**src/rtl/dispatch_spec_tracker_pkg.sv**
```systemverilog
// Shared types for the dispatch speculation tracker:
// FSM state encoding and counter-width helper.
package dispatch_pkg;

    typedef enum logic [1:0] {
        RUN       = 2'd0,
        BR_FULL   = 2'd1,
        JALR_WAIT = 2'd2,
        FLUSH     = 2'd3
    } disp_state_e;

    // Width of a down-counter that must hold values 0..n-1.
    function automatic int cnt_w(input int n);
        return (n <= 2) ? 1 : $clog2(n);
    endfunction

endpackage

```
**src/rtl/dispatch_spec_tracker_if.sv**
```systemverilog
// Dispatch-head control bundle between the dispatch stage
// and the speculation tracker.
interface dispatch_spec_tracker_if #(
    parameter int MAX_BR = 4
);
    logic                          branch;
    logic                          jalr;
    logic                          branch_solved;
    logic                          jalr_solved;
    logic                          flush;
    logic                          ifq_empty;
    logic                          nstall;
    logic [$clog2(MAX_BR+1)-1:0]   br_cnt;
    logic [1:0]                    state_o;
    logic                          err;
`ifdef DISPATCH_STALL_STATS_EN
    logic [15:0]                   stall_cycles;

    modport master (
        output branch, jalr, branch_solved, jalr_solved,
        output flush, ifq_empty,
        input  nstall, br_cnt, state_o, err, stall_cycles
    );

    modport slave (
        input  branch, jalr, branch_solved, jalr_solved,
        input  flush, ifq_empty,
        output nstall, br_cnt, state_o, err, stall_cycles
    );
`else
    modport master (
        output branch, jalr, branch_solved, jalr_solved,
        output flush, ifq_empty,
        input  nstall, br_cnt, state_o, err
    );

    modport slave (
        input  branch, jalr, branch_solved, jalr_solved,
        input  flush, ifq_empty,
        output nstall, br_cnt, state_o, err
    );
`endif
endinterface

```
**src/rtl/dispatch_spec_tracker_flush_timer.sv**
```systemverilog
// Post-flush hold countdown: load on flush, count down while
// flushing, done when the count reads zero.
module flush_timer #(
    parameter int W = 1
) (
    input  logic         clk,
    input  logic         rst_n,
    input  logic         load,
    input  logic [W-1:0] load_val,
    input  logic         dec,
    output logic         done
);

    logic [W-1:0] cnt_q;

    always_ff @(posedge clk or negedge rst_n) begin
        if (!rst_n) begin
            cnt_q <= '0;
        end else if (load) begin
            cnt_q <= load_val;
        end else if (dec && (cnt_q != '0)) begin
            cnt_q <= cnt_q - W'(1);
        end
    end

    assign done = (cnt_q == '0);

endmodule

```
**src/rtl/dispatch_spec_tracker.sv**
```systemverilog
// Tracks speculatively dispatched branches/JALR and gates dispatch.
// DISPATCH_STALL_STATS_EN adds a saturating stall_cycles counter.
module dispatch_spec_tracker
    import dispatch_pkg::*;
#(
    parameter int MAX_BR       = 4,
    parameter int FLUSH_CYCLES = 2
) (
    input  logic                    clk,
    input  logic                    rst_n,
    dispatch_spec_tracker_if.slave  bus
);

    localparam int CW = $clog2(MAX_BR + 1);
    localparam int FW = cnt_w(FLUSH_CYCLES);
    localparam logic [CW-1:0] MAX_C = CW'(MAX_BR);
    localparam logic [FW-1:0] FLOAD = FW'(FLUSH_CYCLES - 1);

    disp_state_e   state_q;
    disp_state_e   state_d;
    logic [CW-1:0] br_cnt_q;
    logic [CW-1:0] br_cnt_d;
    logic          err_q;
    logic          err_d;
    logic          nstall;
    logic          br_disp;
    logic          jalr_disp;
    logic          br_inc;
    logic          br_dec;
    logic          fl_load;
    logic          fl_dec;
    logic          fl_done;
`ifdef DISPATCH_STALL_STATS_EN
    logic [15:0]   stall_q;
    logic [15:0]   stall_d;
`endif

    flush_timer #(.W(FW)) u_flush_timer (
        .clk      (clk),
        .rst_n    (rst_n),
        .load     (fl_load),
        .load_val (FLOAD),
        .dec      (fl_dec),
        .done     (fl_done)
    );

    always_comb begin
        state_d   = state_q;
        br_cnt_d  = br_cnt_q;
        err_d     = err_q;
        nstall    = (state_q == RUN) && !bus.ifq_empty;
        br_disp   = bus.branch && nstall;
        jalr_disp = bus.jalr && nstall && !bus.branch;
        fl_load   = bus.flush;
        fl_dec    = (state_q == FLUSH);
        br_inc    = br_disp && (br_cnt_q != MAX_C);
        br_dec    = bus.branch_solved && (br_cnt_q != '0)
                    && (state_q != FLUSH);
`ifdef DISPATCH_STALL_STATS_EN
        stall_d   = stall_q;
        if (!nstall && !bus.ifq_empty && (stall_q != 16'hFFFF))
            stall_d = stall_q + 16'd1;
`endif

        if (bus.branch_solved && (br_cnt_q == '0) && (state_q != FLUSH))
            err_d = 1'b1;
        if (bus.jalr_solved && (state_q != JALR_WAIT)
            && (state_q != FLUSH))
            err_d = 1'b1;
        if (bus.branch && bus.jalr && nstall)
            err_d = 1'b1;

        if (br_inc && !br_dec)
            br_cnt_d = br_cnt_q + CW'(1);
        else if (!br_inc && br_dec)
            br_cnt_d = br_cnt_q - CW'(1);

        // Flush overrides every other input, including solves.
        if (bus.flush) begin
            state_d  = FLUSH;
            br_cnt_d = '0;
        end else begin
            unique case (state_q)
                RUN: begin
                    if (jalr_disp)
                        state_d = JALR_WAIT;
                    else if (br_cnt_d == MAX_C)
                        state_d = BR_FULL;
                end
                BR_FULL: begin
                    if (br_cnt_d < MAX_C)
                        state_d = RUN;
                end
                JALR_WAIT: begin
                    if (bus.jalr_solved)
                        state_d = RUN;
                end
                FLUSH: begin
                    if (fl_done)
                        state_d = RUN;
                end
                default: state_d = RUN;
            endcase
        end
    end

    always_ff @(posedge clk or negedge rst_n) begin
        if (!rst_n) begin
            state_q  <= RUN;
            br_cnt_q <= '0;
            err_q    <= 1'b0;
`ifdef DISPATCH_STALL_STATS_EN
            stall_q  <= '0;
`endif
        end else begin
            state_q  <= state_d;
            br_cnt_q <= br_cnt_d;
            err_q    <= err_d;
`ifdef DISPATCH_STALL_STATS_EN
            stall_q  <= stall_d;
`endif
        end
    end

    assign bus.nstall  = nstall;
    assign bus.br_cnt  = br_cnt_q;
    assign bus.state_o = state_q;
    assign bus.err     = err_q;
`ifdef DISPATCH_STALL_STATS_EN
    assign bus.stall_cycles = stall_q;
`endif

endmodule

```
**src/flat_wrapper.sv**
```systemverilog
// flat-port wrapper written by rule: the top's interface ports become plain ports
module dispatch_spec_tracker_flat import dispatch_pkg::*;
#(
    parameter int MAX_BR       = 4,
    parameter int FLUSH_CYCLES = 2
)
  (clk, rst_n, bus_branch, bus_jalr, bus_branch_solved, bus_jalr_solved, bus_flush, bus_ifq_empty, bus_nstall, bus_br_cnt, bus_state_o, bus_err);
  dispatch_spec_tracker_if #(.MAX_BR(MAX_BR)) bus_i ();
  input  logic clk;
  input  logic rst_n;
  input wire logic [$bits(bus_i.branch)-1:0] bus_branch;
  input wire logic [$bits(bus_i.jalr)-1:0] bus_jalr;
  input wire logic [$bits(bus_i.branch_solved)-1:0] bus_branch_solved;
  input wire logic [$bits(bus_i.jalr_solved)-1:0] bus_jalr_solved;
  input wire logic [$bits(bus_i.flush)-1:0] bus_flush;
  input wire logic [$bits(bus_i.ifq_empty)-1:0] bus_ifq_empty;
  output wire logic [$bits(bus_i.nstall)-1:0] bus_nstall;
  output wire logic [$bits(bus_i.br_cnt)-1:0] bus_br_cnt;
  output wire logic [$bits(bus_i.state_o)-1:0] bus_state_o;
  output wire logic [$bits(bus_i.err)-1:0] bus_err;
  assign bus_i.branch = bus_branch;
  assign bus_i.jalr = bus_jalr;
  assign bus_i.branch_solved = bus_branch_solved;
  assign bus_i.jalr_solved = bus_jalr_solved;
  assign bus_i.flush = bus_flush;
  assign bus_i.ifq_empty = bus_ifq_empty;
  assign bus_nstall = bus_i.nstall;
  assign bus_br_cnt = bus_i.br_cnt;
  assign bus_state_o = bus_i.state_o;
  assign bus_err = bus_i.err;
  dispatch_spec_tracker #(.MAX_BR(MAX_BR), .FLUSH_CYCLES(FLUSH_CYCLES)) u_core (.clk(clk), .rst_n(rst_n), .bus(bus_i));
endmodule
```
**config.mk**
```make
export PLATFORM = asap7
export DESIGN_NAME = dispatch_spec_tracker_flat
export DESIGN_NICKNAME = d
export VERILOG_FILES = /design/src/rtl/dispatch_spec_tracker_pkg.sv /design/src/rtl/dispatch_spec_tracker_if.sv /design/src/rtl/dispatch_spec_tracker_flush_timer.sv /design/src/rtl/dispatch_spec_tracker.sv /design/src/flat_wrapper.sv
export SDC_FILE = /design/constraint.sdc
export NUM_CORES = 1
export LEC_CHECK = 0
export BUFFER_PORTS_ARGS = -buffer_cell BUFx2_ASAP7_75t_R
export CORE_MARGIN = 1.2
export CORE_UTILIZATION = 53
export CORNER = WC
export CTS_CLUSTER_DIAMETER = 10
export DETAILED_ROUTE_END_ITERATION = 10
export PLACE_DENSITY_LB_ADDON = 0.2
export SYNTH_ARGS = -nofsm -noshare
export SYNTH_HDL_FRONTEND = slang
export SYNTH_HIERARCHICAL = 1
export SYNTH_MINIMUM_KEEP_SIZE = 0
export SYNTH_SLANG_ARGS = --single-unit
```
**constraint.sdc**
```tcl
# times in ps, capacitances in fF
create_clock -name clk -period 427 [get_ports clk]
set_input_delay 42.7 -clock clk [delete_from_list [all_inputs] [get_ports clk]]
set_output_delay 42.7 -clock clk [all_outputs]
set_load 1 [all_outputs]
```
; Yosys cells after proc, flatten, opt, wreduce, memory -nomap -nowiden
; Cells that the tools add are included.
[totals]
reg_bits = 7
inputBits = 8
[classes]
eq_ne = 11
n_addsub = 3
n_reduce_logical = 26
magnitude_cmp = 1
mux = 15
[op_table]
columns = operator, count
row1 = logical AND 1 bit, 16
row2 = two-way mux 2 bit, 6
row3 = two-way mux 3 bit, 3
row4 = "!= test 3 bit, second input constant", 3
row5 = one-hot mux 2 bit (4 select lines), 1
row6 = nonzero test 3 bit, 2
row7 = two-way mux 1 bit, 5
row8 = "== test 2 bit, second input constant", 2
row9 = zero test 1 bit, 4
row10 = "!= test 2 bit, second input constant", 2
row11 = "!= test 4 x 3 -> 1 bit, second input constant", 1
row12 = AND reduction 4 bit, 1
row13 = "adder 3 x 1 -> 3 bit, second input constant", 1
row14 = "== test 3 bit, second input constant", 1
row15 = zero test 3 bit, 1
row16 = "less-than comparator 3 bit, second input constant", 1
row17 = "!= test 3 x 2 -> 1 bit, second input constant", 1
row18 = "subtractor 3 x 1 -> 3 bit, second input constant", 1
row19 = "== test 2 x 1 -> 1 bit, second input constant", 1
row20 = zero test 2 bit, 1
row21 = nonzero test 2 bit, 1
row22 = "subtractor 1 bit, second input constant", 1

; Longest topological paths before layout
; Gate-level depths: netlist of run 1.
[depth]
word_depth = 13
depth_mapped = 7
ltp_nobuf = 6

; By module
; Netlist of run 1, hierarchy kept.
[by_module_without_submodules]
columns = module, cells_each, instances, area_per_inst_um2, seq_area_each_um2
row1 = dispatch_spec_tracker, 64, 1, 8.004, 2.274
row2 = flush_timer, 4, 1, 0.685, 0.379

; Worst setup path after synthesis of run 1
; OpenSTA, ideal clock, no wires.
[synth_timing]
kind = reg-to-reg
startpoint = reg u_core.state_q[0] (netlist: u_core/bus.state_o[0])
endpoint = reg u_core.state_q[1] (netlist: u_core/bus.state_o[1])
period_less_slack_ps = 409.7
arrival_ps = 397.7
slack_ps = 17.3
setup_time_ps = 11.9
t_required_ps = 415.1
path_stages_with_launch = 7
path_cell_list = DFFASRHQNx1 OAI21x1 AND5x2 NOR3x1 AO32x1 OR4x1 OA21x2
[synth_via]
elab_chain_len = 11
[synth_lines]
columns = element, line_no
row1 = "start, declared", dispatch_spec_tracker.sv:19  ; disp_state_e state_q;
row2 = "start signal, assigned", dispatch_spec_tracker.sv:116  ; state_q <= state_d;
row3 = zero test 2 bit, "dispatch_spec_tracker.sv:51, dispatch_spec_tracker.sv:83"
row4 = logical AND 1 bit, dispatch_spec_tracker.sv:51  ; nstall = (state_q == RUN) && !bus.ifq_empty;
row5 = logical AND 1 bit, dispatch_spec_tracker.sv:52  ; br_disp = bus.branch && nstall;
row6 = logical AND 1 bit, dispatch_spec_tracker.sv:56  ; br_inc = br_disp && (br_cnt_q != MAX_C);
row7 = zero test 1 bit, dispatch_spec_tracker.sv:75  ; else if (!br_inc && br_dec)
row8 = logical AND 1 bit, dispatch_spec_tracker.sv:75
row9 = two-way mux 3 bit, dispatch_spec_tracker.sv:75
row10 = two-way mux 3 bit, dispatch_spec_tracker.sv:73  ; if (br_inc && !br_dec)
row11 = less-than comparator 3 bit / == test 3 bit (equally long branches), "dispatch_spec_tracker.sv:91, dispatch_spec_tracker.sv:87"
row12 = != test 3 x 2 -> 1 bit (no source line) / != test 4 x 3 -> 1 bit (equally long branches), -
row13 = AND reduction 4 bit (no source line), -
; Parallel ways exist; a longest one is shown, timed or not.
; A chain may end at the register's enable or synchronous reset.

; Worst setup path after layout of run 1
; Ends and elaborated chain as after synthesis.

==> flow_summary.ini, run 1 <==
[synth]
ys_warn_count = 34
syn_area_per_cell_um2 = 0.1278
yosysTopAreaCellShare = 0.3054
netlist_area_um2 = 8.690
synth_cell_types = 29
seq_area_frac_synth = 0.3054
synthCells = 68
synth-seq-cells = 7
synth_top_area_cell = DFFASRHQNx1
synthTopCellsByArea = DFFASRHQNx1 (31%), AND3x1 (8.1%), OA21x2 (4.7%)

[flow_run]
max-cap-violations = 0

[pwr]
p_total_mw = 0.04817
power_density_mw_per_mm2 = 4313
p_leak_nw = 120.9
ir_worst_vdd_uv = 1630

[timing]
final.setup.tns_ps = 0
max_slew_margin = 0.6734
skew_ps = 4.076
max_freq_mhz = 2412
fin_crit_ps = 414.6
rsz0062_at_grt = no
fin_ws_ps = 12.37
finalSetupViolations = 0
tightest_slew_ps = 104.5
hold_violations = 0
fin_crit_sh = 0.9710
slew_viol_final = 0
hold_ws_ps = 5.163

[layout]
final_util = 0.7394
instances_no_fill = 123
area_delta_synth_final_pct = 28.52
num-nets-final = 104
drive_gt1_frac = 0.4421
fin_area_um2 = 11.17
antenna_cells_inserted = 0

[setup_path]
worstSetupEndpoint = u_core/bus.state_o[1]
crit_fanout = 5
required_ps = 474
start_kind = flop
rr_endpoint = u_core/bus.state_o[1]
reg2reg_depth = 6
crit_start = u_core/bus.state_o[0]
critical_path.cell_chain = OAI21x1, AND5x2, NOR3x1, AO32x1, OR4x1, OA21x2
cpPeakStageDelay_ps = 122
criticalPathCategory = reg -> reg
cp-end-kind = flop
arrival_ps = 462
critPathSlowestCell = DFFASRHQNx1
reg2reg_from = u_core/bus.state_o[0]
r2r_slack_ps = 12

[clocking]
cts_setup_buffers = 0
htree_levels = 1
insertion_delay_ps = 55
post_cts_resized = 0
cts_num_sinks = 7
cts_tree = built
postCtsHoldBufs = 1
path_clk_slew_ps = 25
cts_buffers = 3
ctsRootBufferMaster = BUFx2
clk_path_buf_depth = 2

[die]
start_util = 0.5753
ioPinCount = 15
dieHeight_um = 6.449
coreArea_um2 = 15.10
dieArea_um2 = 41.59
num_rows = 14
die_w_um = 6.449

[global_routing]
grt_pass1_vias = 688
grt_pass1_wl_um = 285
grt_overflow = 0
grt_max_degree = 8
grtUsageTotal = 0.05581

[place]
dpl-instance-area_um2 = 10.80
gp_congestion = 0.4985
dp_slack_ps = 20.08
hpwlAfterDp_um = 146.8
dp.cells = 118
io_buffer_count = 14

[route]
via_per_inst = 5.886
route.detailed.drc = 0
drt.antenna.violating_nets = 0
drt-initial-drc-count = 1
drtPass1Iterations = 2
via_count = 724
drt-total-wl_um = 173
avgRoutedWirePerCell_um = 1.407

[hold_path]
hold_class = in -> async

[status]
outcome = completed
layout make-up:
type                    count  area, um^2
multi-input cells          46       5.118
fillers                    87       3.937
flip-flops and latches      7       2.654
repair buffers             20       1.458
well taps                  28      0.8165
inverters                  10      0.4811
tie cells                   8      0.3499
clock buffers               4      0.2916
critical path, delay by kind of cell (launching register included):
| family | cells | cell delay [ps] |
|---|---|---|
| DFF | 1 | 122 |
| AOI/OAI and AO/OA | 3 | 131 |
| and+or+nand+nor | 3 | 153 |
Yosys cell counts:
cell type,number
AND3x1,8
DFFASRHQNx1,7
INVx1,7
NOR2x1,4
OA21x2,4
AO21x1,3
INVx2,3
OAI21x1,3
OR3x1,3
AND2x2,2
AND2x4,2
NOR3x1,2
OR4x1,2
TIEHIx1,2
XNOR2x2,2
AND5x1,1
AND5x2,1
AO21x2,1
AO221x1,1
AO32x1,1
AOI21x1,1
AOI22x1,1
BUFx3,1
BUFx5,1
BUFx6f,1
NAND2x1,1
OA211x2,1
OA22x2,1
OR2x2,1
cell families (layout without fill, tap and decap cells):
family,count (synthesis),in the layout,synth area share
AO/OA/AOI/OAI,17,17,0.2198
other,2,8,0.01007
AND/OR/NAND/NOR,27,27,0.3322
XOR/XNOR,2,2,0.03691
flip-flops,7,7,0.3054
buffers and inverters,13,34,0.09564
cells in the final DEF, fill, tap and decap left out, types with 2 or more instances in the layout:
cell | Yosys | layout
OA21x2 | 4 | 4
AO21x1 | 3 | 3
OR3x1 | 3 | 3
AND2x2 | 2 | 2
AND3x1 | 8 | 8
OAI21x1 | 3 | 3
DFFASRHQNx1 | 7 | 7
BUFx2 | 0 | 24
NOR3x1 | 2 | 2
INVx2 | 3 | 3
AND2x4 | 2 | 2
XNOR2x2 | 2 | 2
INVx1 | 7 | 7
OR4x1 | 2 | 2
TIEHIx1 | 2 | 8
NOR2x1 | 4 | 4
per-layer routing:
| metal | vias to the layer above | global-route usage | wire (um) |
|---|---|---|---|
| M7 | - | 0 | 0 |
| M4 | 10 | 0.02321 | 16 |
| M1 | 281 | - | - |
| M2 | 391 | 0.1065 | 61 |
| M5 | 0 | 0.03627 | 10 |
| M3 | 42 | 0.1088 | 85 |
| M6 | 0 | 0 | 0 |
worst min-delay path by stage:
stage / endpoint / cells past startpoint / slack, ps
floorplan: u_core/bus.br_cnt[0] / 0 / 14
global placement: u_core/bus.br_cnt[0] / 1 / 45
detailed placement: u_core/bus.br_cnt[2] / 1 / 44
CTS: u_core/bus.br_cnt[2] / 2 / 5
global route: u_core/bus.br_cnt[0] / 2 / 3
finish: u_core/bus.br_cnt[0] / 2 / 5
power breakdown:
part | internal, mW | switching [mW] | total, mW
clock network | 0.00733 | 0.00571 | 0.0130
registers | 0.0131 | 0.00213 | 0.0152
logic | 0.00992 | 0.00988 | 0.0199
total | 0.0303 | 0.0177 | 0.0482
state kept, by name, indices dropped and copies added (netlist names):
name / cells
u_core/bus.br_cnt: 3
u_core/bus.state_o: 2
u_core/bus.err: 1
u_core/u_flush_timer/cnt_q: 1
No activity file was read; power rests on OpenSTA's default activity.
==> run 2: changes to the inputs <==
--- a/config.mk
+++ b/config.mk
@@ -6,12 +6,12 @@
 export NUM_CORES = 1
 export LEC_CHECK = 0
 export BUFFER_PORTS_ARGS = -buffer_cell BUFx2_ASAP7_75t_R
-export CORE_MARGIN = 1.2
 export CORE_UTILIZATION = 53
 export CORNER = WC
 export CTS_CLUSTER_DIAMETER = 10
 export DETAILED_ROUTE_END_ITERATION = 10
 export PLACE_DENSITY_LB_ADDON = 0.2
+export SETUP_SLACK_MARGIN = 50.0
 export SYNTH_ARGS = -nofsm -noshare
 export SYNTH_HDL_FRONTEND = slang
 export SYNTH_HIERARCHICAL = 1
==> flow_summary.ini, run 2 (synthesis gave the netlist of run 1 again) <==
[status]
outcome = completed

[setup_path]
critPathSlowestCell = DFFASRHQNx1
critPathBufInv = 0
critical-path-top-delay-family = compound AO/OA/AOI/OAI gates
required_ps = 456
rr_endpoint = u_core/bus.state_o[0]
criticalPathCategory = reg -> reg
cpPeakStageDelay_ps = 117
reg2reg_from = u_core/bus.state_o[0]
reg2reg_depth = 6
r2r_slack_ps = 30
critical_path.cell_chain = OAI21x1, AND5x2, NOR3x1, AO32x1, NOR2x1, OA22x2
start_kind = flop
arrival_ps = 426
cp-end-kind = flop
crit_fanout = 4

[layout]
mostFrequentLayoutCells = BUFx2 (30), TIEHIx1 (8), INVx1 (7), AND3x1 (7), DFFASRHQNx1 (7)
final_common_cell = BUFx2
antenna_cells_inserted = 0
fin_area_um2 = 11.98
instances_no_fill = 132
largest_reg_flops = 3
drive_gt1_frac = 0.5000
area_delta_synth_final_pct = 37.91
num-nets-final = 113
final_util = 0.7934

[die]
dieHeight_um = 6.049
ioPinCount = 15
coreArea_um2 = 15.10
die_w_um = 6.049
dieArea_um2 = 36.59
num_rows = 14
start_util = 0.5753

[clocking]
insertion_delay_ps = 55
cts_tree = built
path_clk_slew_ps = 24
ctsRootBufferMaster = BUFx2
htree_levels = 1
cts_buffers = 3
clk_path_buf_depth = 2
cts_num_sinks = 7

[route]
drtPass1Iterations = 3
avgRoutedWirePerCell_um = 1.341
drt.antenna.violating_nets = 0
route.detailed.drc = 0
via_count = 736
drt-total-wl_um = 177
via_per_inst = 5.576
drt-initial-drc-count = 3

[place]
gp_congestion = 0.5125
dpl-instance-area_um2 = 10.66
dp_slack_ps = 24.93
hpwlAfterDp_um = 136.1
dp.cells = 116
io_buffer_count = 14

[timing]
fin_ws_ps = 29.80
slew_viol_final = 0
fin_crit_sh = 0.9302
max_slew_margin = 0.6825
fin_crit_ps = 397.2
final.setup.tns_ps = 0
tightest_slew_ps = 101.6
hold_ws_ps = 4.913
skew_ps = 4.376
hold_violations = 0
max_freq_mhz = 2518
finalSetupViolations = 0
rsz0062_at_grt = yes

[hold_path]
hold_class = in -> async

[pwr]
ir_worst_vdd_uv = 1328
p_leak_nw = 139.2
p_total_mw = 0.05072
power_density_mw_per_mm2 = 4232

[global_routing]
grt_pass1_vias = 682
grt_max_degree = 8
grt_pass1_wl_um = 283
grtUsageTotal = 0.06428
grt_overflow = 0

[flow_run]
max-cap-violations = 0
-- run 2: cell count changes in the layout (fill, tap and decap cells not counted), sizes merged --
cell	change
BUF	+9
-- run 2: where the power goes --
part	leakage, nW	switching (mW)	internal [mW]
Clock	3.77	0.00548	0.00732
Combinational	119	0.0108	0.0120
Sequential	16.0	0.00186	0.0131
Total	139	0.0181	0.0324
-- run 2: cell type report --
| type | count | area (um^2) |
|---|---|---|
| repair buffers | 29 | 2.158 |
| well taps | 28 | 0.8165 |
| clock buffers | 4 | 0.2916 |
| inverters | 10 | 0.4811 |
| multi-input cells | 46 | 5.234 |
| flip-flops and latches | 7 | 2.654 |
| tie cells | 8 | 0.3499 |
| fillers | 74 | 3.120 |
-- run 2: worst max path at each step --
stage / startpoint / slack, ps / cells after the start / to
2_1_floorplan: u_core/bus.state_o[0] / 21 / 6 / u_core/bus.state_o[1]
3_3_place_gp: u_core/bus.state_o[0] / 29 / 7 / u_core/bus.state_o[1]
3_5_place_dp: u_core/bus.state_o[0] / 25 / 7 / u_core/bus.state_o[1]
4_1_cts: u_core/bus.state_o[1] / 31 / 6 / u_core/bus.state_o[1]
5_1_grt: u_core/bus.state_o[0] / 20 / 6 / u_core/bus.state_o[0]
6_report: u_core/bus.state_o[0] / 30 / 6 / u_core/bus.state_o[0]
-- run 2: routing by layer --
layer / track usage / vias to the layer above / wire (um)
M7: 0 / - / 0
M6: 0 / 0 / 0
M5: 0.03436 / 0 / 7
M4: 0.02506 / 8 / 18
M3: 0.1216 / 45 / 84
M2: 0.1363 / 384 / 67
M1: - / 299 / -
-- run 2: repair_timing --
action                                  CTS  global route
endpoints found under the setup margin    4             5
setup buffers                             7             4
pin swaps                                 7             8
hold buffers                              1             0
endpoints found under the hold margin     7             0
gates resized for setup                   3             0
==> run 3: changes to the inputs <==
--- a/config.mk
+++ b/config.mk
@@ -10,6 +10,7 @@
 export CORNER = WC
 export CTS_CLUSTER_DIAMETER = 10
 export DETAILED_ROUTE_END_ITERATION = 10
+export MAX_ROUTING_LAYER = M5
 export PLACE_DENSITY_LB_ADDON = 0.2
 export SETUP_SLACK_MARGIN = 50.0
 export SYNTH_ARGS = -nofsm -noshare
==> flow_summary.ini, run 3 (synthesis gave the netlist of run 1 again) <==
[clocking]
clk_path_buf_depth = 2
cts_buffers = 3
cts_tree = built
insertion_delay_ps = 55
cts_num_sinks = 7
htree_levels = 1
ctsRootBufferMaster = BUFx2
path_clk_slew_ps = 24

[route]
route.detailed.drc = 0
drt-initial-drc-count = 4
routed-wl-m3_um = 89
drt-total-wl_um = 188
wl_m4_um = 21
drt.antenna.violating_nets = 0
routed.top_layer = M5
avgRoutedWirePerCell_um = 1.446
via_per_inst = 6.015
wl_m2_um = 69
via_count = 782
drtPass1Iterations = 2

[global_routing]
grt_pass1_vias = 678
grtUsageTotal = 0.08317
grt_max_degree = 8
grt_overflow = 0
grt_pass1_wl_um = 280

[die]
dieArea_um2 = 36.59
die_w_um = 6.049
num_rows = 14
ioPinCount = 15
coreArea_um2 = 15.10
dieHeight_um = 6.049
start_util = 0.5753

[timing]
hold_violations = 0
fin_crit_ps = 403.7
max_freq_mhz = 2477
final.setup.tns_ps = 0
slew_viol_final = 0
tightest_slew_ps = 103.7
skew_ps = 4.286
rsz0062_at_grt = yes
finalSetupViolations = 0
fin_crit_sh = 0.9454
max_slew_margin = 0.6758

[pwr]
p_seq_frac = 0.293
pwr-share-clk = 0.250
p_int_mw = 0.03254
p_sw_mw = 0.01830
ir_worst_vdd_uv = 1333
switching_share = 0.3590
combinationalPowerShare = 0.457
p_total_mw = 0.05097
power_density_mw_per_mm2 = 4305
p_leak_nw = 134.1

[hold_path]
hold_class = in -> async

[layout]
final_common_cell = BUFx2
drive_gt1_frac = 0.4902
antenna_cells_inserted = 0
fillCellCount = 82
regArea_um2 = 2.654
num-nets-final = 111
multi_input_area_um2 = 5.234
largest_reg_flops = 3
area_delta_synth_final_pct = 36.24
mostFrequentLayoutCells = BUFx2 (28), TIEHIx1 (8), INVx1 (7), AND3x1 (7), DFFASRHQNx1 (7)

[setup_path]
required_ps = 478
rr_endpoint = u_core/bus.state_o[1]
arrival_ps = 455
r2r_slack_ps = 23
reg2reg_from = u_core/bus.state_o[0]
reg2reg_depth = 6
criticalPathCategory = reg -> reg
cp-end-kind = flop
crit_fanout = 4
start_kind = flop

[place]
gp_congestion = 0.5537
hpwlAfterDp_um = 138.2
io_buffer_count = 14

[flow_run]
max-cap-violations = 0

[status]
outcome = completed
run 3: critical path, cell delays in order, from the launching register on:
cell and delay (ps):
DFFASRHQNx1 116, OAI21x1 50, AND5x2 63, NOR3x1 24, AO32x1 63, OR4x1 55, OA21x2 28
run 3: stage by stage:
stage	std cells	cell area, um^2	worst slack (ps)	utilization	hold WS (ps)
detailed placement	116	10.66	25.73	0.7056	43.02
finish	130	11.84	23.32	0.7838	5.845
floorplan	74	8.952	21.08	-	14.45
global route	130	11.84	18.83	0.7838	4.509
CTS	127	11.62	29.60	0.7693	5.669
global placement	116	10.66	28.82	0.7056	43.43
run 3: worst max-delay path by stage:
stage | start | end | slack [ps] | depth (start not counted)
finish | u_core/bus.state_o[0] | u_core/bus.state_o[1] | 23 | 6
global route | u_core/bus.state_o[0] | u_core/bus.state_o[0] | 19 | 6
CTS | u_core/bus.state_o[1] | u_core/bus.state_o[1] | 30 | 6
detailed placement | u_core/bus.br_cnt[1] | u_core/bus.state_o[1] | 26 | 6
global placement | u_core/bus.state_o[0] | u_core/bus.state_o[1] | 29 | 7
floorplan | u_core/bus.state_o[0] | u_core/bus.state_o[1] | 21 | 6
run 3: timing repair:
item / 4_1_cts / 5_1_grt
endpoints found under the hold margin: 7 / 0
hold buffers: 1 / 0
pin swaps: 6 / 3
setup buffers: 6 / 3
endpoints found under the setup margin: 4 / 4
resized for setup: 3 / 0
run 3: layout make-up:
cell class | instances | area share
well taps | 28 | 0.06897
tie cells | 8 | 0.02956
clock buffers | 4 | 0.02463
multi-input cells | 46 | 0.4421
repair buffers | 27 | 0.1700
flip-flops and latches | 7 | 0.2241
inverters | 10 | 0.04064
run 3: per-layer routing:
layer  up-vias  global-route usage
M1         295                   -
M3          65              0.1170
M6           0                   -
M5           0             0.03436
M4           8             0.01909
M7           -                   -
M2         414              0.1438
run 3: power by group through the flow:
stage / combinational (mW) / clock, mW / sequential, mW
after global routing: 0.0241 / 0.0135 / 0.0150
final: 0.0233 / 0.0128 / 0.0149
after floorplan: 0.0150 / 0 / 0.0151
after global placement: 0.0195 / 0 / 0.0150
after CTS: 0.0217 / 0.0128 / 0.0149
after detailed placement: 0.0196 / 0 / 0.0151
